This design was run with modified .lib files in place of the original ASAP7 PDK's. Gate delays, capacitances and power were changed (see the excerpt below), so these are not the results of the original ASAP7. The PDK's .lef, .gds and wire RC files are unchanged.

## src/rtl/nmea_pkg.sv

```systemverilog
// nmea_pkg: shared FSM state, ASCII constants and char helpers
// for the RMC sentence parser.
package nmea_pkg;

   typedef enum logic [2:0] {
      IDLE,
      HDR,
      FIELD,
      CK_HI,
      CK_LO
   } nmea_st_e;

   localparam logic [7:0] ASC_DOLLAR = 8'h24;
   localparam logic [7:0] ASC_STAR   = 8'h2A;
   localparam logic [7:0] ASC_COMMA  = 8'h2C;
   localparam logic [7:0] ASC_A      = 8'h41;

   function automatic logic is_digit(input logic [7:0] c);
      return (c >= 8'h30) && (c <= 8'h39);
   endfunction

   // Returns {valid, nibble}; upper and lower case both accepted.
   function automatic logic [4:0] hex_nib(input logic [7:0] c);
      logic [4:0] r;
      r = 5'h00;
      unique case (1'b1)
         (c >= 8'h30 && c <= 8'h39): r = {1'b1, c[3:0]};
         (c >= 8'h41 && c <= 8'h46): r = {1'b1, c[3:0] + 4'd9};
         (c >= 8'h61 && c <= 8'h66): r = {1'b1, c[3:0] + 4'd9};
         default:                    r = 5'h00;
      endcase
      return r;
   endfunction

endpackage

```

## src/rtl/nmea_rmc_parser_if.sv

```systemverilog
// nmea_rmc_parser_if: UART byte stream into the parser,
// data qualified by a one-cycle flag.
interface nmea_rmc_parser_if;
   logic [7:0] po_data;
   logic       po_flag;

   modport master (
      output po_data,
      output po_flag
   );

   modport slave (
      input po_data,
      input po_flag
   );
endinterface

```

## src/rtl/nmea_tz_adj.sv

```systemverilog
// nmea_tz_adj: combinational BCD hour offset with day wrap.
// Offset applied only when NMEA_TZ_EN is defined, else UTC passes.
module nmea_tz_adj
   import nmea_pkg::*;
#(
   parameter int TZ_OFFSET_H = 8
) (
   input  logic [7:0] hh_i,
   output logic [7:0] hh_o,
   output logic [1:0] day_o
);

   if ((TZ_OFFSET_H < -12) || (TZ_OFFSET_H > 14)) begin : g_bad_tz
      $error("TZ_OFFSET_H outside -12..14");
   end

`ifdef NMEA_TZ_EN
   int h;

   always_comb begin
      h     = int'(hh_i[7:4]) * 10 + int'(hh_i[3:0]);
      h     = h + TZ_OFFSET_H;
      day_o = 2'b00;
      if (h >= 24) begin
         h     = h - 24;
         day_o = 2'b01;
      end else if (h < 0) begin
         h     = h + 24;
         day_o = 2'b11;
      end
      hh_o = {4'(h / 10), 4'(h % 10)};
   end
`else
   assign hh_o  = hh_i;
   assign day_o = 2'b00;
`endif

endmodule

```

## src/rtl/nmea_rmc_parser.sv

```systemverilog
// nmea_rmc_parser: extracts hhmmss and fix status from RMC sentences,
// checks the XOR checksum. Local-time offset gated by NMEA_TZ_EN.
module nmea_rmc_parser
   import nmea_pkg::*;
#(
   parameter logic [39:0] HDR_ID      = "GNRMC",
   parameter int          TZ_OFFSET_H = 8,
   parameter int          MAX_LEN     = 96
) (
   input  logic             sys_clk,
   input  logic             sys_rst,
   nmea_rmc_parser_if.slave rx,
   output logic [23:0]      time_bcd,
   output logic [1:0]       day_adj,
   output logic             fix_ok,
   output logic             time_vld,
   output logic             cks_err
);

   localparam int LW = $clog2(MAX_LEN + 1);

   nmea_st_e st_q, st_d;

   logic [7:0]    xor_q;
   logic [LW-1:0] len_q;
   logic [2:0]    hidx_q;
   logic [1:0]    fld_q;
   logic [2:0]    f1n_q;
   logic          tbad_q;
   logic [23:0]   tcap_q;
   logic          fchr_q;
   logic          fixc_q;
   logic [3:0]    ckh_q;
   logic          ckbad_q;
   logic [23:0]   time_q;
   logic [1:0]    day_q;
   logic          fix_q;
   logic          vld_q;
   logic          err_q;

   logic       restart, nd;
   logic       is_star, is_comma;
   logic       hdr_en, fld_en, ck_hi_en, ck_lo_en;
   logic       fld_tok, xor_en, len_en, len_max;
   logic [7:0] hdr_ch;
   logic [4:0] hn;
   logic       ck_ok, f1_ok;
   logic [7:0] tz_hh;
   logic [1:0] tz_day;

   assign restart  = rx.po_flag && (rx.po_data == ASC_DOLLAR);
   assign nd       = rx.po_flag && (rx.po_data != ASC_DOLLAR);
   assign is_star  = (rx.po_data == ASC_STAR);
   assign is_comma = (rx.po_data == ASC_COMMA);
   assign len_max  = (int'(len_q) + 1) >= MAX_LEN;
   assign hn       = hex_nib(rx.po_data);

   always_comb begin
      hdr_ch = 8'h00;
      unique case (hidx_q)
         3'd0:    hdr_ch = HDR_ID[39:32];
         3'd1:    hdr_ch = HDR_ID[31:24];
         3'd2:    hdr_ch = HDR_ID[23:16];
         3'd3:    hdr_ch = HDR_ID[15:8];
         3'd4:    hdr_ch = HDR_ID[7:0];
         default: hdr_ch = 8'h00;
      endcase
   end

   always_ff @(posedge sys_clk) begin
      if (sys_rst) st_q <= IDLE;
      else         st_q <= st_d;
   end

   always_comb begin
      st_d = st_q;
      if (restart) begin
         st_d = HDR;
      end else if (nd) begin
         unique case (st_q)
            IDLE: st_d = IDLE;
            HDR: begin
               if (hidx_q < 3'd5) begin
                  if (rx.po_data != hdr_ch) st_d = IDLE;
               end else begin
                  st_d = is_comma ? FIELD : IDLE;
               end
            end
            FIELD: begin
               if (is_star)      st_d = CK_HI;
               else if (len_max) st_d = IDLE;
            end
            CK_HI:   st_d = CK_LO;
            CK_LO:   st_d = IDLE;
            default: st_d = IDLE;
         endcase
      end
   end

   always_comb begin
      hdr_en   = 1'b0;
      fld_en   = 1'b0;
      ck_hi_en = 1'b0;
      ck_lo_en = 1'b0;
      if (nd) begin
         unique case (st_q)
            HDR:     hdr_en   = 1'b1;
            FIELD:   fld_en   = 1'b1;
            CK_HI:   ck_hi_en = 1'b1;
            CK_LO:   ck_lo_en = 1'b1;
            default: ;
         endcase
      end
   end

   assign fld_tok = fld_en && !is_star;
   assign xor_en  = hdr_en || fld_tok;
   assign len_en  = hdr_en || fld_tok;

   // Low nibble arrives on the CK_LO byte itself.
   assign ck_ok = !ckbad_q && hn[4]
                && ({ckh_q, hn[3:0]} == xor_q);
   assign f1_ok = !tbad_q && (f1n_q == 3'd6);

   nmea_tz_adj #(
      .TZ_OFFSET_H (TZ_OFFSET_H)
   ) u_tz (
      .hh_i  (tcap_q[23:16]),
      .hh_o  (tz_hh),
      .day_o (tz_day)
   );

   always_ff @(posedge sys_clk) begin
      if (sys_rst) begin
         xor_q   <= 8'h00;
         len_q   <= '0;
         hidx_q  <= 3'd0;
         fld_q   <= 2'd0;
         f1n_q   <= 3'd0;
         tbad_q  <= 1'b0;
         tcap_q  <= 24'h000000;
         fchr_q  <= 1'b0;
         fixc_q  <= 1'b0;
         ckh_q   <= 4'h0;
         ckbad_q <= 1'b0;
         time_q  <= 24'h000000;
         day_q   <= 2'b00;
         fix_q   <= 1'b0;
         vld_q   <= 1'b0;
         err_q   <= 1'b0;
      end else begin
         vld_q <= 1'b0;
         err_q <= 1'b0;
         if (restart) begin
            xor_q   <= 8'h00;
            len_q   <= LW'(1);
            hidx_q  <= 3'd0;
            fld_q   <= 2'd1;
            f1n_q   <= 3'd0;
            tbad_q  <= 1'b0;
            tcap_q  <= 24'h000000;
            fchr_q  <= 1'b0;
            fixc_q  <= 1'b0;
            ckh_q   <= 4'h0;
            ckbad_q <= 1'b0;
         end else begin
            if (xor_en) xor_q <= xor_q ^ rx.po_data;
            if (len_en) len_q <= len_q + 1'b1;
            if (hdr_en) hidx_q <= hidx_q + 3'd1;
            if (fld_tok) begin
               if (is_comma) begin
                  if (fld_q != 2'd3) fld_q <= fld_q + 2'd1;
                  fchr_q <= 1'b0;
               end else begin
                  fchr_q <= 1'b1;
                  if (fld_q == 2'd1 && f1n_q < 3'd6) begin
                     tcap_q <= {tcap_q[19:0], rx.po_data[3:0]};
                     f1n_q  <= f1n_q + 3'd1;
                     if (!is_digit(rx.po_data)) tbad_q <= 1'b1;
                  end
                  if (fld_q == 2'd2 && !fchr_q) begin
                     fixc_q <= (rx.po_data == ASC_A);
                  end
               end
            end
            if (ck_hi_en) begin
               ckh_q   <= hn[3:0];
               ckbad_q <= !hn[4];
            end
            if (ck_lo_en) begin
               if (!ck_ok) begin
                  err_q <= 1'b1;
               end else if (f1_ok) begin
                  vld_q  <= 1'b1;
                  time_q <= {tz_hh, tcap_q[15:0]};
                  day_q  <= tz_day;
                  fix_q  <= fixc_q;
               end
            end
         end
      end
   end

   assign time_bcd = time_q;
   assign day_adj  = day_q;
   assign fix_ok   = fix_q;
   assign time_vld = vld_q;
   assign cks_err  = err_q;

endmodule

```

## src/flat_wrapper.sv

```systemverilog
// flat-port wrapper written by rule: the top's interface ports become plain ports
module nmea_rmc_parser_flat import nmea_pkg::*;
#(
   parameter logic [39:0] HDR_ID      = "     ",
   parameter int          TZ_OFFSET_H = 8,
   parameter int          MAX_LEN     = 96
)
  (sys_clk, sys_rst, time_bcd, day_adj, fix_ok, time_vld, cks_err, rx_po_data, rx_po_flag);
  nmea_rmc_parser_if rx_i ();
  input  logic sys_clk;
  input  logic sys_rst;
  output logic [23:0] time_bcd;
  output logic [1:0] day_adj;
  output logic fix_ok;
  output logic time_vld;
  output logic cks_err;
  input wire logic [$bits(rx_i.po_data)-1:0] rx_po_data;
  input wire logic [$bits(rx_i.po_flag)-1:0] rx_po_flag;
  assign rx_i.po_data = rx_po_data;
  assign rx_i.po_flag = rx_po_flag;
  nmea_rmc_parser #(.HDR_ID(HDR_ID), .TZ_OFFSET_H(TZ_OFFSET_H), .MAX_LEN(MAX_LEN)) u_core (.sys_clk(sys_clk), .sys_rst(sys_rst), .rx(rx_i), .time_bcd(time_bcd), .day_adj(day_adj), .fix_ok(fix_ok), .time_vld(time_vld), .cks_err(cks_err));
endmodule
```

## config.mk

```make
export PLATFORM = asap7
export DESIGN_NAME = nmea_rmc_parser_flat
export DESIGN_NICKNAME = d
export VERILOG_FILES = /design/src/rtl/nmea_pkg.sv /design/src/rtl/nmea_rmc_parser_if.sv /design/src/rtl/nmea_tz_adj.sv /design/src/rtl/nmea_rmc_parser.sv /design/src/flat_wrapper.sv
export SDC_FILE = /design/constraint.sdc
export NUM_CORES = 1
export LEC_CHECK = 0
export BUFFER_PORTS_ARGS = -buffer_cell BUFx2_ASAP7_75t_R
export CORE_AREA = 0.8 0.8 11.7 14.6
export CORNER = TC
export CTS_BUF_LIST = BUFx8_ASAP7_75t_R
export CTS_CLUSTER_DIAMETER = 15
export DETAILED_ROUTE_END_ITERATION = 6
export DIE_AREA = 0 0 12.5 15.4
export GPL_TIMING_DRIVEN = 0
export PLACE_DENSITY = 0.72
export REMOVE_ABC_BUFFERS = 1
export SYNTH_ARGS = -nofsm -noshare
export SYNTH_HDL_FRONTEND = slang
export SYNTH_SLANG_ARGS = --single-unit
export TC_NLDM_LIB_FILES = /design/modified/asap7sc7p5t_AO_RVT_TT_nldm_211120.lib /design/modified/asap7sc7p5t_INVBUF_RVT_TT_nldm_220122.lib /design/modified/asap7sc7p5t_OA_RVT_TT_nldm_211120.lib /design/modified/asap7sc7p5t_SIMPLE_RVT_TT_nldm_211120.lib /design/modified/asap7sc7p5t_SEQ_RVT_TT_nldm_220123.lib
```

## constraint.sdc

```tcl
# times in ps, capacitances in fF
create_clock -name sys_clk -period 330 [get_ports sys_clk]
set_input_delay 33 -clock sys_clk [delete_from_list [all_inputs] [get_ports sys_clk]]
set_output_delay 33 -clock sys_clk [all_outputs]
set_load 1 [all_outputs]
```

## asap7_excerpts/config.mk

```make
# From asap7/config.mk (excerpt)
# A value set with ?= is a default, which the design's own settings replace.
export DONT_USE_CELLS          = *x1p*_ASAP7* *xp*_ASAP7*
export DONT_USE_CELLS          += SDF* ICG*
export MIN_ROUTING_LAYER       ?= M2
export MIN_CLK_ROUTING_LAYER   ?= M4
export MAX_ROUTING_LAYER       ?= M7
```

## asap7_excerpts/tech.lef

```lef
# From asap7/lef/asap7_tech_1x_201209.lef (excerpt)
LAYER M2
  TYPE ROUTING ;
  DIRECTION HORIZONTAL ;
  WIDTH 0.018 ;
  PITCH 0.045 0.036 ;
END M2
LAYER M3
  TYPE ROUTING ;
  DIRECTION VERTICAL ;
  PITCH 0.036 ;
  WIDTH 0.018 ;
END M3
LAYER M4
  TYPE ROUTING ;
  DIRECTION HORIZONTAL ;
  PITCH 0.048 ;
  WIDTH 0.024 ;
END M4
LAYER M5
  TYPE ROUTING ;
  DIRECTION VERTICAL ;
  PITCH 0.048 ;
  WIDTH 0.024 ;
END M5
LAYER M6
  TYPE ROUTING ;
  DIRECTION HORIZONTAL ;
  PITCH 0.064 ;
  WIDTH 0.032 ;
END M6
LAYER M7
  TYPE ROUTING ;
  DIRECTION VERTICAL ;
  PITCH 0.064 ;
  WIDTH 0.032 ;
  TYPE ROUTING ;
  DIRECTION VERTICAL ;
END M7
# From asap7/lef/asap7sc7p5t_28_R_1x_220121a.lef (excerpt)
SITE asap7sc7p5t
  CLASS CORE ;
  SIZE 0.054 BY 0.270 ;
END asap7sc7p5t
```

## asap7_excerpts/setRC.tcl

```tcl
# From asap7/setRC.tcl (excerpt)
# Resistance in kohm and capacitance in fF, per um of wire. Final timing uses extracted values instead.
set_layer_rc -layer M2 -resistance 4.62311E-02 -capacitance 1.84542E-01
set_layer_rc -layer M3 -resistance 3.63251E-02 -capacitance 1.53955E-01
set_layer_rc -layer M4 -resistance 2.03083E-02 -capacitance 1.89434E-01
set_layer_rc -layer M5 -resistance 1.93005E-02 -capacitance 1.71593E-01
set_layer_rc -layer M6 -resistance 1.18619E-02 -capacitance 1.76146E-01
set_layer_rc -layer M7 -resistance 1.25311E-02 -capacitance 1.47030E-01
set_wire_rc -signal -resistance 3.23151E-02 -capacitance 1.73323E-01
set_wire_rc -clock -resistance 5.13971E-02 -capacitance 1.44549E-01
```

## asap7_excerpts/modified/cells.lib

```liberty
/* Modified .lib (not the original ASAP7 values) */
/* An excerpt, not the whole library; the values are the modified ones that the flow read. Cells:
   for some kinds of gate, the type with the most instances after synthesis of run 1. Some cells of
   the worst setup path after layout of run 1 are included. Delay tables are given for some arcs of
   that path, cut to the rows and columns near its slews and loads. Where several tables fit an
   arc's edges, the slowest sets its delay; tables that set no delay on this path are left out.
   Further tables are examples, with their first few index points only. Units and nominal
   conditions, the same in each file, are given once. Everything else is left out. */
/* /design/modified/asap7sc7p5t_AO_RVT_TT_nldm_211120.lib (modified) */
library (asap7sc7p5t_AO_RVT_TT_nldm_211120) {
  delay_model : table_lookup;
  capacitive_load_unit (1,ff);
  leakage_power_unit : "1pW";
  time_unit : "1ps";
  voltage_unit : "1V";
  nom_voltage : 0.7;
  lu_table_template (delay_template_7x7_x1) {
    variable_1 : input_net_transition;
    variable_2 : total_output_net_capacitance;
  }
  cell (AO21x2_ASAP7_75t_R) {
    area : 0.10206;
    leakage_power () {
      value : 64.0226;
    }
    pin (Y) {
      direction : output;
      function : "(A1 * A2) + (B)";
    }
    pin (A1) {
      direction : input;
      capacitance : 0.389437;
      rise_capacitance : 0.389437;
      fall_capacitance : 0.384136;
    }
    pin (A2) {
      direction : input;
      capacitance : 0.40026;
      rise_capacitance : 0.40026;
      fall_capacitance : 0.399979;
    }
    pin (B) {
      direction : input;
      capacitance : 0.400712;
      rise_capacitance : 0.395644;
      fall_capacitance : 0.400712;
    }
  }
  cell (AOI21x1_ASAP7_75t_R) {
    area : 0.11664;
    pin (Y) {
      direction : output;
      function : "(!A1 * !B) + (!A2 * !B)";
      timing () {
        related_pin : "B";
        timing_sense : negative_unate;
        timing_type : combinational;
        when : "(A1 * !A2)";
        cell_rise (delay_template_7x7_x1) {
          index_1 ("10, 20, 40");
          index_2 ("2.88, 5.76");
          values ( \
            "16.7377, 25.9337", \
            "19.3267, 28.553", \
            "24.6713, 34.0345" \
          );
        }
      }
    }
    pin (A1) {
      direction : input;
      capacitance : 0.778764;
      rise_capacitance : 0.769181;
      fall_capacitance : 0.778764;
    }
    pin (A2) {
      direction : input;
      capacitance : 0.674302;
      rise_capacitance : 0.674302;
      fall_capacitance : 0.673725;
    }
    pin (B) {
      direction : input;
      capacitance : 0.794059;
      rise_capacitance : 0.794059;
      fall_capacitance : 0.79268;
    }
  }
}
/* /design/modified/asap7sc7p5t_INVBUF_RVT_TT_nldm_220122.lib (modified) */
library (asap7sc7p5t_INVBUF_RVT_TT_nldm_211120) {
  lu_table_template (delay_template_7x7_x1) {
    variable_1 : input_net_transition;
    variable_2 : total_output_net_capacitance;
  }
  cell (BUFx2_ASAP7_75t_R) {
    area : 0.0729;
    leakage_power () {
      value : 105.048;
    }
    pin (Y) {
      direction : output;
      function : "A";
      timing () {
        related_pin : "A";
        timing_sense : positive_unate;
        timing_type : combinational;
        cell_rise (delay_template_7x7_x1) {
          index_1 ("5, 10, 20");
          index_2 ("1.44, 2.88");
          values ( \
            "26.2228, 31.3569", \
            "28.9754, 34.0016", \
            "33.9778, 39.038" \
          );
        }
      }
    }
    pin (A) {
      direction : input;
      capacitance : 0.496879;
      rise_capacitance : 0.496879;
      fall_capacitance : 0.496834;
    }
  }
  cell (INVx1_ASAP7_75t_R) {
    area : 0.04374;
    leakage_power () {
      value : 26.6026;
    }
    pin (Y) {
      direction : output;
      function : "!A";
      timing () {
        related_pin : "A";
        timing_sense : negative_unate;
        timing_type : combinational;
        cell_rise (delay_template_7x7_x1) {
          index_1 ("5, 10, 20");
          index_2 ("0.72, 1.44");
          values ( \
            "6.56179, 9.34919", \
            "8.26439, 11.0351", \
            "11.0135, 14.5052" \
          );
        }
      }
    }
    pin (A) {
      direction : input;
      capacitance : 0.452547;
      rise_capacitance : 0.452547;
      fall_capacitance : 0.452342;
    }
  }
}
/* /design/modified/asap7sc7p5t_OA_RVT_TT_nldm_211120.lib (modified) */
library (asap7sc7p5t_OA_RVT_TT_nldm_211120) {
  lu_table_template (delay_template_7x7_x1) {
    variable_1 : input_net_transition;
    variable_2 : total_output_net_capacitance;
  }
  power_lut_template (power_template_7x7_x1) {
    variable_1 : input_transition_time;
    variable_2 : total_output_net_capacitance;
  }
  cell (OA211x2_ASAP7_75t_R) {
    area : 0.11664;
    leakage_power () {
      value : 106.159;
    }
    pin (Y) {
      direction : output;
      function : "(A1 * B * C) + (A2 * B * C)";
      timing () {
        related_pin : "A1";
        timing_sense : positive_unate;
        timing_type : combinational;
        cell_rise (delay_template_7x7_x1) {
          index_1 ("5, 10, 20");
          index_2 ("1.44, 2.88");
          values ( \
            "29.1751, 33.8182", \
            "30.7377, 35.3866", \
            "34.1702, 38.8023" \
          );
        }
      }
      internal_power () {
        related_pin : "C";
        when : "(!A1 * A2 * B)";
        rise_power (power_template_7x7_x1) {
          index_1 ("5, 10, 20");
          index_2 ("1.44, 2.88");
          values ( \
            "0.226239, 0.233671", \
            "0.22387, 0.231468", \
            "0.222182, 0.229198" \
          );
        }
      }
    }
    pin (A1) {
      direction : input;
      capacitance : 0.331903;
      rise_capacitance : 0.328524;
      fall_capacitance : 0.331903;
    }
    pin (A2) {
      direction : input;
      capacitance : 0.351497;
      rise_capacitance : 0.351323;
      fall_capacitance : 0.351497;
    }
    pin (B) {
      direction : input;
      capacitance : 0.267792;
      rise_capacitance : 0.267792;
      fall_capacitance : 0.263533;
    }
    pin (C) {
      direction : input;
      capacitance : 0.275029;
      rise_capacitance : 0.275029;
      fall_capacitance : 0.269182;
    }
  }
}
/* /design/modified/asap7sc7p5t_SIMPLE_RVT_TT_nldm_211120.lib (modified) */
library (asap7sc7p5t_SIMPLE_RVT_TT_nldm_211120) {
  lu_table_template (delay_template_7x7_x1) {
    variable_1 : input_net_transition;
    variable_2 : total_output_net_capacitance;
  }
  power_lut_template (power_template_7x7_x1) {
    variable_1 : input_transition_time;
    variable_2 : total_output_net_capacitance;
  }
  cell (AND3x1_ASAP7_75t_R) {
    area : 0.08748;
    pin (Y) {
      direction : output;
      function : "(A * B * C)";
      timing () {
        related_pin : "A";
        timing_sense : positive_unate;
        timing_type : combinational;
        cell_rise (delay_template_7x7_x1) {
          index_1 ("40, 80, 160");
          index_2 ("0.72, 1.44, 2.88");
          values ( \
            "41.7663, 46.9386, 55.7663", \
            "50.6615, 55.8441, 64.7442", \
            "63.2179, 68.5862, 77.5992" \
          );
        }
      }
    }
    pin (A) {
      direction : input;
      capacitance : 0.465906;
      rise_capacitance : 0.465391;
      fall_capacitance : 0.465906;
    }
    pin (B) {
      direction : input;
      capacitance : 0.436882;
      rise_capacitance : 0.436882;
      fall_capacitance : 0.42747;
    }
    pin (C) {
      direction : input;
      capacitance : 0.436309;
      rise_capacitance : 0.436309;
      fall_capacitance : 0.426029;
    }
  }
  cell (AND3x2_ASAP7_75t_R) {
    area : 0.10206;
    pin (Y) {
      direction : output;
      function : "(A * B * C)";
      timing () {
        related_pin : "C";
        timing_sense : positive_unate;
        timing_type : combinational;
        cell_rise (delay_template_7x7_x1) {
          index_1 ("10, 20, 40");
          index_2 ("1.44, 2.88");
          values ( \
            "39.7841, 45.4954", \
            "42.1581, 47.8579", \
            "46.4509, 52.2157" \
          );
        }
      }
    }
    pin (A) {
      direction : input;
      capacitance : 0.466462;
      rise_capacitance : 0.465441;
      fall_capacitance : 0.466462;
    }
    pin (B) {
      direction : input;
      capacitance : 0.435136;
      rise_capacitance : 0.435136;
      fall_capacitance : 0.426102;
    }
    pin (C) {
      direction : input;
      capacitance : 0.46145;
      rise_capacitance : 0.46145;
      fall_capacitance : 0.451774;
    }
  }
  cell (AND4x2_ASAP7_75t_R) {
    area : 0.11664;
    pin (Y) {
      direction : output;
      function : "(A * B * C * D)";
      timing () {
        related_pin : "A";
        timing_sense : positive_unate;
        timing_type : combinational;
        cell_rise (delay_template_7x7_x1) {
          index_1 ("20, 40");
          index_2 ("5.76, 11.52");
          values ( \
            "65.8153, 83.4012", \
            "73.6749, 91.2901" \
          );
        }
      }
    }
    pin (A) {
      direction : input;
      capacitance : 0.469341;
      rise_capacitance : 0.468576;
      fall_capacitance : 0.469341;
    }
    pin (B) {
      direction : input;
      capacitance : 0.435412;
      rise_capacitance : 0.435412;
      fall_capacitance : 0.426775;
    }
    pin (C) {
      direction : input;
      capacitance : 0.43346;
      rise_capacitance : 0.43346;
      fall_capacitance : 0.423783;
    }
    pin (D) {
      direction : input;
      capacitance : 0.446995;
      rise_capacitance : 0.446995;
      fall_capacitance : 0.436971;
    }
  }
  cell (AND5x1_ASAP7_75t_R) {
    area : 0.11664;
    leakage_power () {
      value : 45.2425;
    }
    pin (Y) {
      direction : output;
      function : "(A * B * C * D * E)";
    }
    pin (A) {
      direction : input;
      capacitance : 0.407209;
      rise_capacitance : 0.405699;
      fall_capacitance : 0.407209;
    }
    pin (B) {
      direction : input;
      capacitance : 0.369453;
      rise_capacitance : 0.369453;
      fall_capacitance : 0.361014;
    }
    pin (C) {
      direction : input;
      capacitance : 0.36872;
      rise_capacitance : 0.36872;
      fall_capacitance : 0.35936;
    }
    pin (D) {
      direction : input;
      capacitance : 0.369857;
      rise_capacitance : 0.369857;
      fall_capacitance : 0.359661;
    }
    pin (E) {
      direction : input;
      capacitance : 0.398969;
      rise_capacitance : 0.398969;
      fall_capacitance : 0.387981;
    }
  }
  cell (NAND2x1_ASAP7_75t_R) {
    area : 0.08748;
    leakage_power () {
      value : 41.9683;
    }
    pin (Y) {
      direction : output;
      function : "(!A) + (!B)";
      timing () {
        related_pin : "A";
        timing_sense : negative_unate;
        timing_type : combinational;
        cell_rise (delay_template_7x7_x1) {
          index_1 ("5, 10");
          index_2 ("0.72, 1.44, 2.88");
          values ( \
            "15.877, 20.4122, 29.2579", \
            "18.5015, 23.1856, 32.0018" \
          );
        }
      }
    }
    pin (A) {
      direction : input;
      capacitance : 0.901067;
      rise_capacitance : 0.901067;
      fall_capacitance : 0.868114;
    }
    pin (B) {
      direction : input;
      capacitance : 0.901201;
      rise_capacitance : 0.899847;
      fall_capacitance : 0.901201;
    }
  }
  cell (NOR2x1_ASAP7_75t_R) {
    area : 0.08748;
    leakage_power () {
      value : 30.3632;
    }
    pin (Y) {
      direction : output;
      function : "(!A * !B)";
      timing () {
        related_pin : "A";
        timing_sense : negative_unate;
        timing_type : combinational;
        cell_rise (delay_template_7x7_x1) {
          index_1 ("5, 10");
          index_2 ("0.72, 1.44, 2.88");
          values ( \
            "12.3449, 16.0767, 23.4285", \
            "14.3448, 18.1061, 25.4961" \
          );
        }
      }
      internal_power () {
        related_pin : "B";
        rise_power (power_template_7x7_x1) {
          index_1 ("5, 10");
          index_2 ("0.72, 1.44");
          values ( \
            "0.19843, 0.202319", \
            "0.192139, 0.198123" \
          );
        }
      }
    }
    pin (A) {
      direction : input;
      capacitance : 0.690938;
      rise_capacitance : 0.664983;
      fall_capacitance : 0.690938;
    }
    pin (B) {
      direction : input;
      capacitance : 0.701854;
      rise_capacitance : 0.701854;
      fall_capacitance : 0.70015;
    }
  }
  cell (OR3x1_ASAP7_75t_R) {
    area : 0.08748;
    leakage_power () {
      value : 66.187;
    }
    pin (Y) {
      direction : output;
      function : "(A) + (B) + (C)";
    }
    pin (A) {
      direction : input;
      capacitance : 0.396311;
      rise_capacitance : 0.396311;
      fall_capacitance : 0.394906;
    }
    pin (B) {
      direction : input;
      capacitance : 0.370552;
      rise_capacitance : 0.362968;
      fall_capacitance : 0.370552;
    }
    pin (C) {
      direction : input;
      capacitance : 0.370743;
      rise_capacitance : 0.362452;
      fall_capacitance : 0.370743;
    }
  }
  cell (OR5x1_ASAP7_75t_R) {
    area : 0.11664;
    pin (Y) {
      direction : output;
      function : "(A) + (B) + (C) + (D) + (E)";
      timing () {
        related_pin : "E";
        timing_sense : positive_unate;
        timing_type : combinational;
        cell_fall (delay_template_7x7_x1) {
          index_1 ("10, 20");
          index_2 ("0.72, 1.44, 2.88");
          values ( \
            "47.926, 52.5825, 60.087", \
            "49.8672, 54.5291, 62.0274" \
          );
        }
      }
    }
    pin (A) {
      direction : input;
      capacitance : 0.346163;
      rise_capacitance : 0.346163;
      fall_capacitance : 0.345249;
    }
    pin (B) {
      direction : input;
      capacitance : 0.314677;
      rise_capacitance : 0.306965;
      fall_capacitance : 0.314677;
    }
    pin (C) {
      direction : input;
      capacitance : 0.313564;
      rise_capacitance : 0.305631;
      fall_capacitance : 0.313564;
    }
    pin (D) {
      direction : input;
      capacitance : 0.313986;
      rise_capacitance : 0.306217;
      fall_capacitance : 0.313986;
    }
    pin (E) {
      direction : input;
      capacitance : 0.338982;
      rise_capacitance : 0.330651;
      fall_capacitance : 0.338982;
    }
  }
  cell (TIELOx1_ASAP7_75t_R) {
    area : 0.04374;
    leakage_power () {
      value : 0.629124;
    }
    pin (L) {
      direction : output;
      function : "0";
    }
  }
  cell (XOR2x2_ASAP7_75t_R) {
    area : 0.16038;
    leakage_power () {
      value : 83.7532;
    }
    pin (Y) {
      direction : output;
      function : "(A * !B) + (!A * B)";
      timing () {
        related_pin : "B";
        timing_sense : negative_unate;
        timing_type : combinational;
        when : "A";
        cell_fall (delay_template_7x7_x1) {
          index_1 ("10, 20, 40");
          index_2 ("1.44, 2.88, 5.76");
          values ( \
            "38.0161, 42.118, 49.2007", \
            "40.969, 45.0663, 52.1571", \
            "45.5293, 49.6267, 56.7138" \
          );
        }
      }
    }
    pin (A) {
      direction : input;
      capacitance : 0.745878;
      rise_capacitance : 0.679709;
      fall_capacitance : 0.745878;
    }
    pin (B) {
      direction : input;
      capacitance : 0.787345;
      rise_capacitance : 0.787345;
      fall_capacitance : 0.781113;
    }
  }
}
/* /design/modified/asap7sc7p5t_SEQ_RVT_TT_nldm_220123.lib (modified) */
library (asap7sc7p5t_SEQ_RVT_TT_nldm_220123) {
  lu_table_template (delay_template_7x7) {
    variable_1 : input_net_transition;
    variable_2 : total_output_net_capacitance;
  }
  power_lut_template (passive_power_template_7x1) {
    variable_1 : input_transition_time;
  }
  cell (DFFHQNx1_ASAP7_75t_R) {
    area : 0.2916;
    leakage_power () {
      value : 174.6;
    }
    pin (QN) {
      direction : output;
      function : "IQN";
      timing () {
        related_pin : "CLK";
        timing_sense : non_unate;
        timing_type : rising_edge;
        cell_rise (delay_template_7x7) {
          index_1 ("20, 40");
          index_2 ("1.44, 2.88");
          values ( \
            "55.0469, 62.746", \
            "60.2878, 67.9924" \
          );
        }
      }
    }
    pin (CLK) {
      direction : input;
      capacitance : 0.360799;
      rise_capacitance : 0.360595;
      fall_capacitance : 0.360799;
      internal_power () {
        when : "(!D * !QN)";
        fall_power (passive_power_template_7x1) {
          index_1 ("5, 10");
          values ( \
            "0.768942, 0.764343" \
          );
        }
      }
    }
    pin (D) {
      direction : input;
      capacitance : 0.424705;
      rise_capacitance : 0.424705;
      fall_capacitance : 0.422337;
    }
    ff (IQN,IQNN) {
      clocked_on : "CLK";
      next_state : "!D";
    }
  }
}
```

The following results are with the modified .lib, not the original.
# == Word-level counts from Yosys, hierarchy flattened ==
# Cells that the tools add are included.
# totals
ff_bits,85
elab_cells,126
# op_classes
add_sub_neg,6
order_cmp,9
eq_ne,23
muxes,27
bitwise,6
reduce_logical,36
# ops
operator,n
32-bit by 8-bit greater-or-equal comparator with 1-bit output (second input constant),1
8-bit by 6-bit == test with 1-bit output (second input constant),3
1-bit 2-to-1 mux,19
3-bit AND reduction,6
8-bit by 7-bit greater-or-equal comparator with 1-bit output (second input constant),2
8-bit by 7-bit <= comparator with 1-bit output (second input constant),2
3-bit by 2-bit == test with 1-bit output (second input constant),4
3-bit 2-to-1 mux,4
1-bit logical AND,11
5-bit one-hot mux with 2 select lines,1
2-bit nonzero test,5
3-bit == test (second input constant),3
3-bit one-hot mux with 3 select lines,1
7-bit by 1-bit adder with 8-bit output (second input constant),1
8-bit by 7-bit == test with 1-bit output (second input constant),1
8-bit == test,1
8-bit by 6-bit greater-or-equal comparator with 1-bit output (second input constant),1
8-bit by 6-bit <= comparator with 1-bit output (second input constant),1
8-bit by 6-bit != test with 1-bit output,1
8-bit by 6-bit != test with 1-bit output (second input constant),1
4-bit AND reduction,2
8-bit bitwise XOR,1
7-bit by 1-bit adder with 7-bit output (second input constant),1
3-bit by 1-bit adder with 3-bit output (second input constant),2
other kinds (21),32

# == Depth between registers and ports, before layout ==
# Gate-level depths: netlist of run 1.
# logic_depth
ltp_word,9
depth_mapped,10
ltp_nobuf,6

# == By module ==
# A second synthesis of run 1 with hierarchy kept.
# hier_totals
hier_cells,550
area_unflattened_um2,68.774
# by_module_without_submodules
module,instances,cells_each,area_per_inst_um2,seq_area_each_um2
nmea_rmc_parser,1,539,68.001,25.369
nmea_tz_adj,1,11,0.773,0.000

# == Least setup slack after synthesis of run 1 ==
# OpenSTA, ideal clock, no wires.
# synth_timing
kind,reg-to-reg
start,register u_core.st_q[1]
end,register u_core.tcap_q[20]
setup_time_ps,5.7
t_arrival_ps,369.0
t_required_ps,324.3
setup_slack_ps,-44.7
stages_incl_launch_ff,10
n_path_buf,3
period_less_slack_ps,374.7
cell_sequence,DFFHQNx1 > INVx1 > AND3x1 > AND2x4 > AND3x1 > BUFx3 > BUFx3 > NAND2x1 > OA211x2 > BUFx3
# synth_between
elab_chain_len,5
# synth_lines
item,line,rtl
from (decl),nmea_rmc_parser.sv:22,"nmea_st_e st_q, st_d;"
from (signal assigned),nmea_rmc_parser.sv:72,else st_q <= st_d;
3-bit by 2-bit == test with 1-bit output,nmea_rmc_parser.sv:106,unique case (st_q)
1-bit 2-to-1 mux,nmea_rmc_parser.sv:106,
1-bit 2-to-1 mux,nmea_rmc_parser.sv:105,if (nd) begin
1-bit logical AND,nmea_rmc_parser.sv:116,assign fld_tok = fld_en && !is_star;
3-bit AND reduction (no source line),-,
to (signal assigned),nmea_rmc_parser.sv:177,"tcap_q <= {tcap_q[19:0], rx.po_data[3:0]};"
to (decl),nmea_rmc_parser.sv:30,logic [23:0] tcap_q;
# No other way between the ends.
# A chain may end at the register's enable or synchronous reset.

# == Final worst setup path of run 1 ==
# layout_timing
start,register u_core.ckh_q[1]
end,register u_core.vld_q (netlist: u_core.time_vld)
# layout_between
elab_chain_len,4
# layout_lines
item,line,rtl
from (decl),nmea_rmc_parser.sv:33,logic [3:0] ckh_q;
from (signal assigned),nmea_rmc_parser.sv:187,ckh_q <= hn[3:0];
8-bit == test,nmea_rmc_parser.sv:122,"&& ({ckh_q, hn[3:0]} == xor_q);"
1-bit logical AND,nmea_rmc_parser.sv:122,
1-bit NOT (no source line),-,
4-bit OR reduction (no source line),-,
to (signal assigned),nmea_rmc_parser.sv:149,vld_q <= 1'b0;
to (signal assigned),nmea_rmc_parser.sv:152,vld_q <= 1'b0;
to (signal assigned),nmea_rmc_parser.sv:194,vld_q <= 1'b1;
to (decl),nmea_rmc_parser.sv:38,logic vld_q;
# No other way between the ends.

# == Use of the excerpt's cells after synthesis of run 1 ==
# synth_cell_usage
cell_type,n,area_um2
DFFHQNx1,85,24.786
NOR2x1,60,5.249
INVx1,58,2.537
BUFx2,55,4.010
NAND2x1,39,3.412
OA211x2,38,4.432
AND5x1,28,3.266
AO21x2,20,2.041
AND3x1,17,1.487
OR3x1,17,1.487
AOI21x1,7,0.816
XOR2x2,6,0.962
OR5x1,6,0.700
AND3x2,3,0.306
AND4x2,2,0.233
TIELOx1,1,0.044
other types (25),134,16.242
all cells,576,72.011

# == Cell delays on the worst setup path of the routed design of run 1 ==
# With extracted wires. A load is pins plus wire; the timer also models wire resistance, so a delay can differ from the table's value at that load.
# layout_launch
kind,reg-to-reg
launch_clk_at_ps,84.6
# layout_path_arcs
cell_type,pins,edge_in_out,input_wire_delay_ps,input_slew_ps,load_fF,arc_delay_ps,out_arrival_ps
DFFHQNx1,CLK to QN,rise to rise,0.0,22.8,1.56,56.4,140.9
XOR2x2,B to Y,rise to fall,0.1,25.0,0.44,39.3,180.3
OR5x1,E to Y,fall to fall,0.0,11.8,1.53,53.3,233.7
AOI21x1,B to Y,fall to rise,0.1,23.0,3.19,20.9,254.7
AND4x2,A to Y,rise to rise,0.2,31.3,5.78,69.4,324.3
AND3x1,A to Y,rise to rise,1.5,51.1,1.33,48.5,374.3
AND3x2,C to Y,rise to rise,0.1,26.4,0.64,40.3,414.8
# layout_capture
t_arrival_ps,414.8
t_required_ps,402.8
setup_slack_ps,-12.0

The following results are with the modified .lib, not the original.
==> results.txt, run 1 <==
----------------------------------------------------
[GRT]
  M3 usage ... 16.6%
  Via count of the first global-routing pass ... 4305
  Most Used Layer, Global Route ... M2
  Overflow left after global routing ... 0
  Pin count of the biggest net entering global routing ... 55
  M4 Track Usage GR ... 2.18%
  M2 track demand over resource in global routing ... 18.5%
  First-pass GRT wire length ... 2060 um
  Total Routing Usage GR ... 8.20%

[Place]
  Buffers added on ports ... 37
  Routability congestion estimate ... 0.517
  Pre-CTS worst setup slack ... -242 ps
  Placed wire-length estimate after detailed placement ... 732 um
  Post-DP Area ... 67.9 um^2

[STA]
  Transition time at the pin with the least slew margin ... 240 ps
  Worst Hold Margin ... 8.37 ps
  Count of final hold-check violations ... 0
  Setup repair after global routing missed its margin ... yes
  Final clock period utilization by the worst path ... 104%
  Crit path setup slack, layout ... -12.0 ps
  Final critical path time including I/O delays and setup ... 342 ps
  Setup-failing EPs final ... 17
  Number of pins with negative max-slew slack in the final report ... 0
  Final worst clock skew ... 4.89 ps
  Worst slew slack as a fraction of its limit ... 25.0%
  Maximum frequency from static timing analysis ... 2920 MHz

[Critical path]
  Worst path required time ... 403 ps
  Cell type of the slowest stage on the worst timing path ... AND4x2_ASAP7_75t_R
  Worst setup path class ... register to register
  Element type at the critical path end ... register
  Dominant delay contributor by cell family on the critical path ... simple AND/OR/NAND/NOR gates
  Largest stage delay on the critical path ... 69 ps
  Largest fanout of any net on the critical path ... 7
  Crit path cell chain ... XOR2x2, OR5x1, AOI21x1, AND4x2, AND3x1, AND3x2
  Worst path arrival time ... 415 ps
  Total buffers and inverters traversed by the critical path ... 0
  Startpoint kind of the worst setup timing path ... register

[Final layout]
  Share of final-layout standard cells stronger than drive strength 1 ... 31.4%
  Finished Core Util ... 48.8%
  Layout filler cell count ... 766
  Final-stage net count ... 554
  Antenna diode instance count ... 0
  Post-route cell area ... 72.9 um^2
  Layout Area Growth over Synthesis ... 1.25%

[Logic synthesis]
  Top cells by area in the synthesized netlist ... DFFHQNx1_ASAP7_75t_R, NOR2x1_ASAP7_75t_R, OA211x2_ASAP7_75t_R
  Ys async rst share ... 0%
  Sequential element share of the synthesized area ... 34.4%
  Number of instances in the synthesized netlist ... 576
  Synth Cell Area ... 72.0 um^2
  Number of register bits inferred by synthesis ... 85
  Count of different cell masters after synthesis ... 41
  Post-synthesis average cell area ... 0.125 um^2
  Synth warn ... 1
  Cell type contributing the most total cell area after synthesis ... DFFHQNx1_ASAP7_75t_R
  Main synth FF type ... DFFHQNx1_ASAP7_75t_R
  Area fraction of the dominant cell type after synthesis ... 34.4%

[Detailed routing]
  Total M3 wirelength after detailed routing ... 681 um
  DRC violation count after routing ... 0
  Vias after detailed routing ... 4747
  M4 wire length ... 132 um
  M2 WL ... 484 um
  Initial DRC count ... 187
  Final Routed Wirelength ... 1330 um
  Number of routed nets with antenna violations ... 0
  Routed len/inst ... 2.05 um
  Drt via density ... 7.30
  Detailed-routing iteration count for the pre-antenna-repair pass ... 4

[Clocking]
  CTS HTree Levels ... 3
  Later-pin clock latency in the skew report ... 86 ps
  CTS Buffer Depth ... 2
  Clock sinks ... 85
  Total CTS buffers ... 9
  Clock-pin slew on the worst setup and hold paths ... 23 ps
  CTS tree ... built
  Root buf cell ... BUFx8_ASAP7_75t_R

[Pwr]
  Gate power share ... 7.0%
  Sw Share ... 18.7%
  Clock network power share ... 28.9%
  Sequential share of power ... 64.1%
  Cell internal pwr ... 0.521 mW
  Max IR drop VDD ... 0.00366 V
  Leakage ... 41.5 nW
  Total Power Consumption ... 0.640 mW
  Power density cells ... 8780 mW/mm^2
  Switching power ... 0.120 mW

[Die]
  Core Rows ... 51
  Boundary Pins ... 40
  Die span in x ... 12.5 um
  Area of the placeable core ... 149 um^2
  Die area ... 193 um^2
  Effective utilization at floorplan ... 48.2%
  Die H ... 15.4 um

[Status]
  Outcome ... finished, violations left
  Violations in the final reports ... negative setup slack

[Flow run]
  MaxCap Viol Count ... 0

[Hold path]
  Class of the most critical hold timing path ... primary input to register

----------------------------------------------------
## what timing repair did
item	4_1_cts	5_1_grt
pin swaps	12	10
hold buffers	1	0
setup buffers	9	0
endpoints found under the hold margin	1	0
resized for setup	7	7
setup endpoints to repair	76	51
gates cloned	6	4
## power by group through the flow
| stage | combinational, mW | clock (mW) | sequential [mW] |
|---|---|---|---|
| finish | 0.0446 | 0.185 | 0.411 |
| global route | 0.0465 | 0.197 | 0.410 |
| CTS | 0.0415 | 0.187 | 0.411 |
| detailed placement | 0.0385 | 0 | 0.428 |
| global placement | 0.0379 | 0 | 0.428 |
| floorplan | 0.0261 | 0 | 0.428 |
## area by class of cell
type	count	area [um^2]	share of cell area [%]
tie	2	0.0875	0.120
clock buffer	10	1.75	2.40
timing repair buffer	47	3.57	4.90
multi-input combinational	339	36.8	50.4
clock inverter	6	0.394	0.540
inverter	59	2.60	3.56
sequential	85	24.8	34.0
tap	102	2.97	4.08
## cell usage in the layout (no fill, tap or decap), types with 3 or more instances in the layout
cell type,netlist,routed
NAND3x1_ASAP7_75t_R,3,3
XOR2x2_ASAP7_75t_R,6,6
AO21x1_ASAP7_75t_R,15,15
AO32x1_ASAP7_75t_R,4,4
BUFx2_ASAP7_75t_R,55,37
NOR2x1_ASAP7_75t_R,60,59
AND4x1_ASAP7_75t_R,5,6
AND3x2_ASAP7_75t_R,3,4
OR2x2_ASAP7_75t_R,4,4
AND5x1_ASAP7_75t_R,28,28
NOR2x2_ASAP7_75t_R,0,3
OR5x1_ASAP7_75t_R,6,5
DFFHQNx1_ASAP7_75t_R,85,85
AND3x1_ASAP7_75t_R,17,16
NAND2x1_ASAP7_75t_R,39,39
OR3x1_ASAP7_75t_R,17,17
XNOR2x2_ASAP7_75t_R,4,4
OA211x2_ASAP7_75t_R,38,38
NAND3x2_ASAP7_75t_R,2,4
AO21x2_ASAP7_75t_R,20,20
AND4x2_ASAP7_75t_R,2,4
OAI21x1_ASAP7_75t_R,14,14
BUFx3_ASAP7_75t_R,18,10
AOI22x1_ASAP7_75t_R,2,3
BUFx8_ASAP7_75t_R,2,10
INVx1_ASAP7_75t_R,58,60
OR4x1_ASAP7_75t_R,5,5
AOI21x1_ASAP7_75t_R,7,7
OA21x2_ASAP7_75t_R,8,8
INVx3_ASAP7_75t_R,0,3
AND2x2_ASAP7_75t_R,7,7
## registers in the layout, indices dropped and copies added, names as in the netlist
register         cells
u_core.st_q          3
u_core.cks_err       1
u_core.time_vld      1
u_core.fixc_q        1
u_core.fix_ok        1
u_core.fld_q         2
u_core.ckbad_q       1
u_core.time_bcd     24
u_core.tbad_q        1
u_core.hidx_q        3
u_core.f1n_q         3
u_core.len_q         7
u_core.xor_q         8
u_core.ckh_q         4
u_core.fchr_q        1
u_core.tcap_q       24
## Yosys cell counts (4+ instances only)
master,count
AND2x2_ASAP7_75t_R,7
AND3x1_ASAP7_75t_R,17
AND4x1_ASAP7_75t_R,5
AND5x1_ASAP7_75t_R,28
AO21x1_ASAP7_75t_R,15
AO21x2_ASAP7_75t_R,20
AO32x1_ASAP7_75t_R,4
AOI21x1_ASAP7_75t_R,7
BUFx2_ASAP7_75t_R,55
BUFx3_ASAP7_75t_R,18
BUFx6f_ASAP7_75t_R,26
DFFHQNx1_ASAP7_75t_R,85
INVx1_ASAP7_75t_R,58
NAND2x1_ASAP7_75t_R,39
NOR2x1_ASAP7_75t_R,60
OA211x2_ASAP7_75t_R,38
OA21x2_ASAP7_75t_R,8
OAI21x1_ASAP7_75t_R,14
OR2x2_ASAP7_75t_R,4
OR3x1_ASAP7_75t_R,17
OR4x1_ASAP7_75t_R,5
OR5x1_ASAP7_75t_R,6
XNOR2x2_ASAP7_75t_R,4
XOR2x2_ASAP7_75t_R,6
## metrics by stage
stage | instances | setup TNS, ps
after floorplan | 475 | -1166
after global placement | 614 | -12965
after detailed placement | 614 | -13405
after CTS | 646 | -30.9
after global routing | 650 | -213
final | 650 | -117
## tightest hold or removal path: cells and delay by family
kind            cells  cell delay (ps)
buf+inv             2               43
compound gates      1               10
simple gates        1               21
## final timing paths
check	cells after the start	to	from	slack, ps
worst max-delay path	6	u_core.time_vld	u_core.ckh_q[1]	-12
worst min-delay path	4	u_core.xor_q[5]	rx_po_data[5]	8
worst max register to register	6	u_core.time_vld	u_core.ckh_q[1]	-12
worst min register to register	1	u_core.f1n_q[2]	u_core.f1n_q[2]	49
## metal layers
metal	vias up	part of all wire [%]
M1	1862	-
M4	33	9.9
M7	-	0
M3	293	51
M5	0	2.6
M6	0	0
M2	2559	36
## cell families (layout without fill, tap and decap cells)
group,Yosys count,count (layout),share of synthesized area [%]
simple gates,202,211,27.5
buf+inv,161,122,17.3
compound gates,116,117,18.3
flops,85,85,34.4
xor+xnor,11,11,2.47
other cells,1,2,0.0607
(Power assumes the default switching activity.)
==> run 2, diff against run 1 <==
--- a/config.mk
+++ b/config.mk
@@ -13,9 +13,10 @@
 export DETAILED_ROUTE_END_ITERATION = 6
 export DIE_AREA = 0 0 12.5 15.4
 export GPL_TIMING_DRIVEN = 0
-export PLACE_DENSITY = 0.72
+export PLACE_DENSITY = 0.7
 export REMOVE_ABC_BUFFERS = 1
 export SYNTH_ARGS = -nofsm -noshare
 export SYNTH_HDL_FRONTEND = slang
 export SYNTH_SLANG_ARGS = --single-unit
 export TC_NLDM_LIB_FILES = /design/modified/asap7sc7p5t_AO_RVT_TT_nldm_211120.lib /design/modified/asap7sc7p5t_INVBUF_RVT_TT_nldm_220122.lib /design/modified/asap7sc7p5t_OA_RVT_TT_nldm_211120.lib /design/modified/asap7sc7p5t_SIMPLE_RVT_TT_nldm_211120.lib /design/modified/asap7sc7p5t_SEQ_RVT_TT_nldm_220123.lib
+export TNS_END_PERCENT = 5
==> constraint.sdc (replaced) <==
# times in ps, capacitances in fF
create_clock -name sys_clk -period 350 [get_ports sys_clk]
set_input_delay 35 -clock sys_clk [delete_from_list [all_inputs] [get_ports sys_clk]]
set_output_delay 35 -clock sys_clk [all_outputs]
set_load 1 [all_outputs]
The following results are with the modified .lib, not the original.
==> run 2 against run 1 <==
Effect of this change: the run now ends clean; sequential share of layout area up 1.1 points; die area unchanged; critical path depth up 1; routed wire length down 12%; via count down 5.3%; critical path type is now primary input to register; largest power group unchanged; highest routed layer unchanged.
==> results.txt, run 2 (synthesized netlist as in run 1, its figures left out) <==
----------------------------------------------------
[Final layout]
  Most common library cell in the layout ignoring fill and taps ... DFFHQNx1_ASAP7_75t_R
  Most frequent cells in the layout ... DFFHQNx1_ASAP7_75t_R, NOR2x1_ASAP7_75t_R, INVx1_ASAP7_75t_R
  Finished Core Util ... 47.3% (-1.5 points)
  Antenna diode instance count ... 0 (unchanged)
  Share of final-layout standard cells stronger than drive strength 1 ... 29.6% (-1.8 points)
  Layout Area Growth over Synthesis ... -1.82%
  Final-stage net count ... 537 (-3.1%)

[Pwr]
  Cell internal pwr ... 0.494 mW (-5.2%)
  Sequential share of power ... 63.3% (-0.8 points)
  Max IR drop VDD ... 0.00416 V (+14%)
  Power density cells ... 8650 mW/mm^2 (-1.5%)
  Leakage ... 39.6 nW (-4.6%)
  Gate power share ... 6.2% (-0.8 points)
  Sw Share ... 19.3% (+0.55 points)
  Total Power Consumption ... 0.611 mW (-4.5%)
  Clock network power share ... 30.5% (+1.6 points)
  Switching power ... 0.118 mW (-1.7%)

[Die]
  Die H ... 15.4 um (unchanged)
  Effective utilization at floorplan ... 48.2% (unchanged)
  Core Rows ... 51 (unchanged)
  Die span in x ... 12.5 um (unchanged)
  Boundary Pins ... 40 (unchanged)
  Die area ... 193 um^2 (unchanged)
  Area of the placeable core ... 149 um^2 (unchanged)

[Clocking]
  CTS tree ... built
  Number of setup buffers added after CTS ... 0 (-9)
  CTS Buffer Depth ... 2 (unchanged)
  Later-pin clock latency in the skew report ... 86 ps (about the same)
  Root buf cell ... BUFx8_ASAP7_75t_R
  Total CTS buffers ... 9 (unchanged)
  CTS HTree Levels ... 3 (unchanged)
  Clock-pin slew on the worst setup and hold paths ... 24 ps (about the same)
  Clock sinks ... 85 (unchanged)

[STA]
  Final worst clock skew ... 5.22 ps (+0.325 ps)
  Final critical path time including I/O delays and setup ... 342 ps
  Final clock period utilization by the worst path ... 97.8%
  Worst slew slack as a fraction of its limit ... 28.3% (+3.3 points)
  Setup repair after global routing missed its margin ... yes
  Transition time at the pin with the least slew margin ... 229 ps (-10.6 ps)
  Number of pins with negative max-slew slack in the final report ... 0 (unchanged)
  Setup-failing EPs final ... 0 (-17)
  Count of final hold-check violations ... 0 (unchanged)
  Maximum frequency from static timing analysis ... 2920 MHz

[Critical path]
  Worst setup path class ... primary input to register
  Largest fanout of any net on the critical path ... 26 (+19)
  Worst path required time ... 422 ps (+19 ps)
  Cell type of the slowest stage on the worst timing path ... AND4x2_ASAP7_75t_R
  Element type at the critical path end ... register
  Crit path cell chain ... BUFx2, OAI21x1, AND5x1, AO221x1, AND4x2, AND3x1, AND3x2
  Largest stage delay on the critical path ... 93 ps (+23 ps)
  Setup slack of the most critical reg-to-reg path ... 8 ps (+20 ps)
  Startpoint kind of the worst setup timing path ... primary input
  Worst path arrival time ... 414 ps (about the same)

[GRT]
  Overflow left after global routing ... 0 (unchanged)
  Total Routing Usage GR ... 7.20% (-1.0 points)
  Via count of the first global-routing pass ... 4211 (-2.2%)
  First-pass GRT wire length ... 1870 um (-9.5%)
  Pin count of the biggest net entering global routing ... 54 (-1.8%)

[Status]
  Outcome ... finished, final reports clean

[Hold path]
  Class of the most critical hold timing path ... primary input to register

[Detailed routing]
  Drt via density ... 7.10 (-2.8%)
  Detailed-routing iteration count for the pre-antenna-repair pass ... 3 (-1)
  Routed len/inst ... 1.85 um (-10%)
  Vias after detailed routing ... 4494 (-5.3%)
  Initial DRC count ... 126 (-33%)
  Final Routed Wirelength ... 1170 um (-12%)
  DRC violation count after routing ... 0 (unchanged)
  Number of routed nets with antenna violations ... 0 (unchanged)

[Flow run]
  MaxCap Viol Count ... 0 (unchanged)

[Place]
  Placed wire-length estimate after detailed placement ... 742 um (+1.3%)
  Routability congestion estimate ... 0.519 (+0.43%)
  Buffers added on ports ... 37 (unchanged)

----------------------------------------------------
-- run 2: cell types whose count changed in the layout (fill, tap and decap cells not counted), moves of 2 or more --
cell                 before  now
BUFx3_ASAP7_75t_R        10    1
INVx1_ASAP7_75t_R        60   58
INVx6_ASAP7_75t_R         0    2
NAND3x2_ASAP7_75t_R       4    2
NOR2x2_ASAP7_75t_R        3    1
-- run 2: cell type report --
class / instances / area [um^2]
fillers: 766 / 78.8
clock buffers: 10 / 1.75
well taps: 102 / 2.97
multi-input cells: 331 / 35.2
tie cells: 2 / 0.0875
inverters: 59 / 2.60
repair buffers: 38 / 2.78
flip-flops and latches: 85 / 24.8
clock inverters: 6 / 0.569
-- run 2: worst paths after layout --
kind                    from                  to  cells past startpoint
max            rx_po_data[1]     u_core.time_vld                      7
min            rx_po_data[5]     u_core.xor_q[5]                      4
max reg2reg  u_core.xor_q[7]  u_core.time_bcd[0]                      6
min reg2reg  u_core.f1n_q[2]     u_core.f1n_q[2]                      1
-- run 2: repair_timing --
| action | in CTS | in global routing |
|---|---|---|
| gates cloned | 0 | 2 |
| pin swaps | 14 | 27 |
| resized for setup | 4 | 2 |
| hold endpoints to repair | 1 | 0 |
| hold buffers | 1 | 0 |
| endpoints found under the setup margin | 75 | 56 |
-- run 2: worst max-delay path: cells and delay by family --
family,cells,cell delay (ps)
and+or+nand+nor,4,273
buffers and inverters,1,42
AOI/OAI and AO/OA,2,60
-- run 2: layer usage --
layer	up-vias	routed length (um)	track usage [%]
M1	1815	-	-
M2	2440	452	15.9
M3	210	593	14.9
M4	29	94	1.84
M5	0	28	2.32
M6	0	0	0
M7	-	0	0
-- run 2: power groups by stage --
stage	Clock [mW]	Sequential (mW)	Combinational [mW]
global route	0.197	0.387	0.0400
finish	0.186	0.387	0.0380
detailed placement	0	0.404	0.0364
CTS	0.188	0.387	0.0368
global placement	0	0.404	0.0358
floorplan	0	0.403	0.0246
-- run 2: through the flow --
step / setup TNS (ps) / cells / setup WS [ps] / hold WS [ps] / cell area, um^2
final: 0 / 633 / 7.68 / 9.34 / 70.7
after global routing: -0.996 / 633 / -0.749 / 7.47 / 70.7
after CTS: -202 / 631 / -13.8 / 5.53 / 70.5
after detailed placement: -11990 / 614 / -223 / 47.9 / 67.9
after global placement: -11696 / 614 / -219 / 47.7 / 67.9
after floorplan: -352 / 475 / -48.4 / 45.5 / 62.2
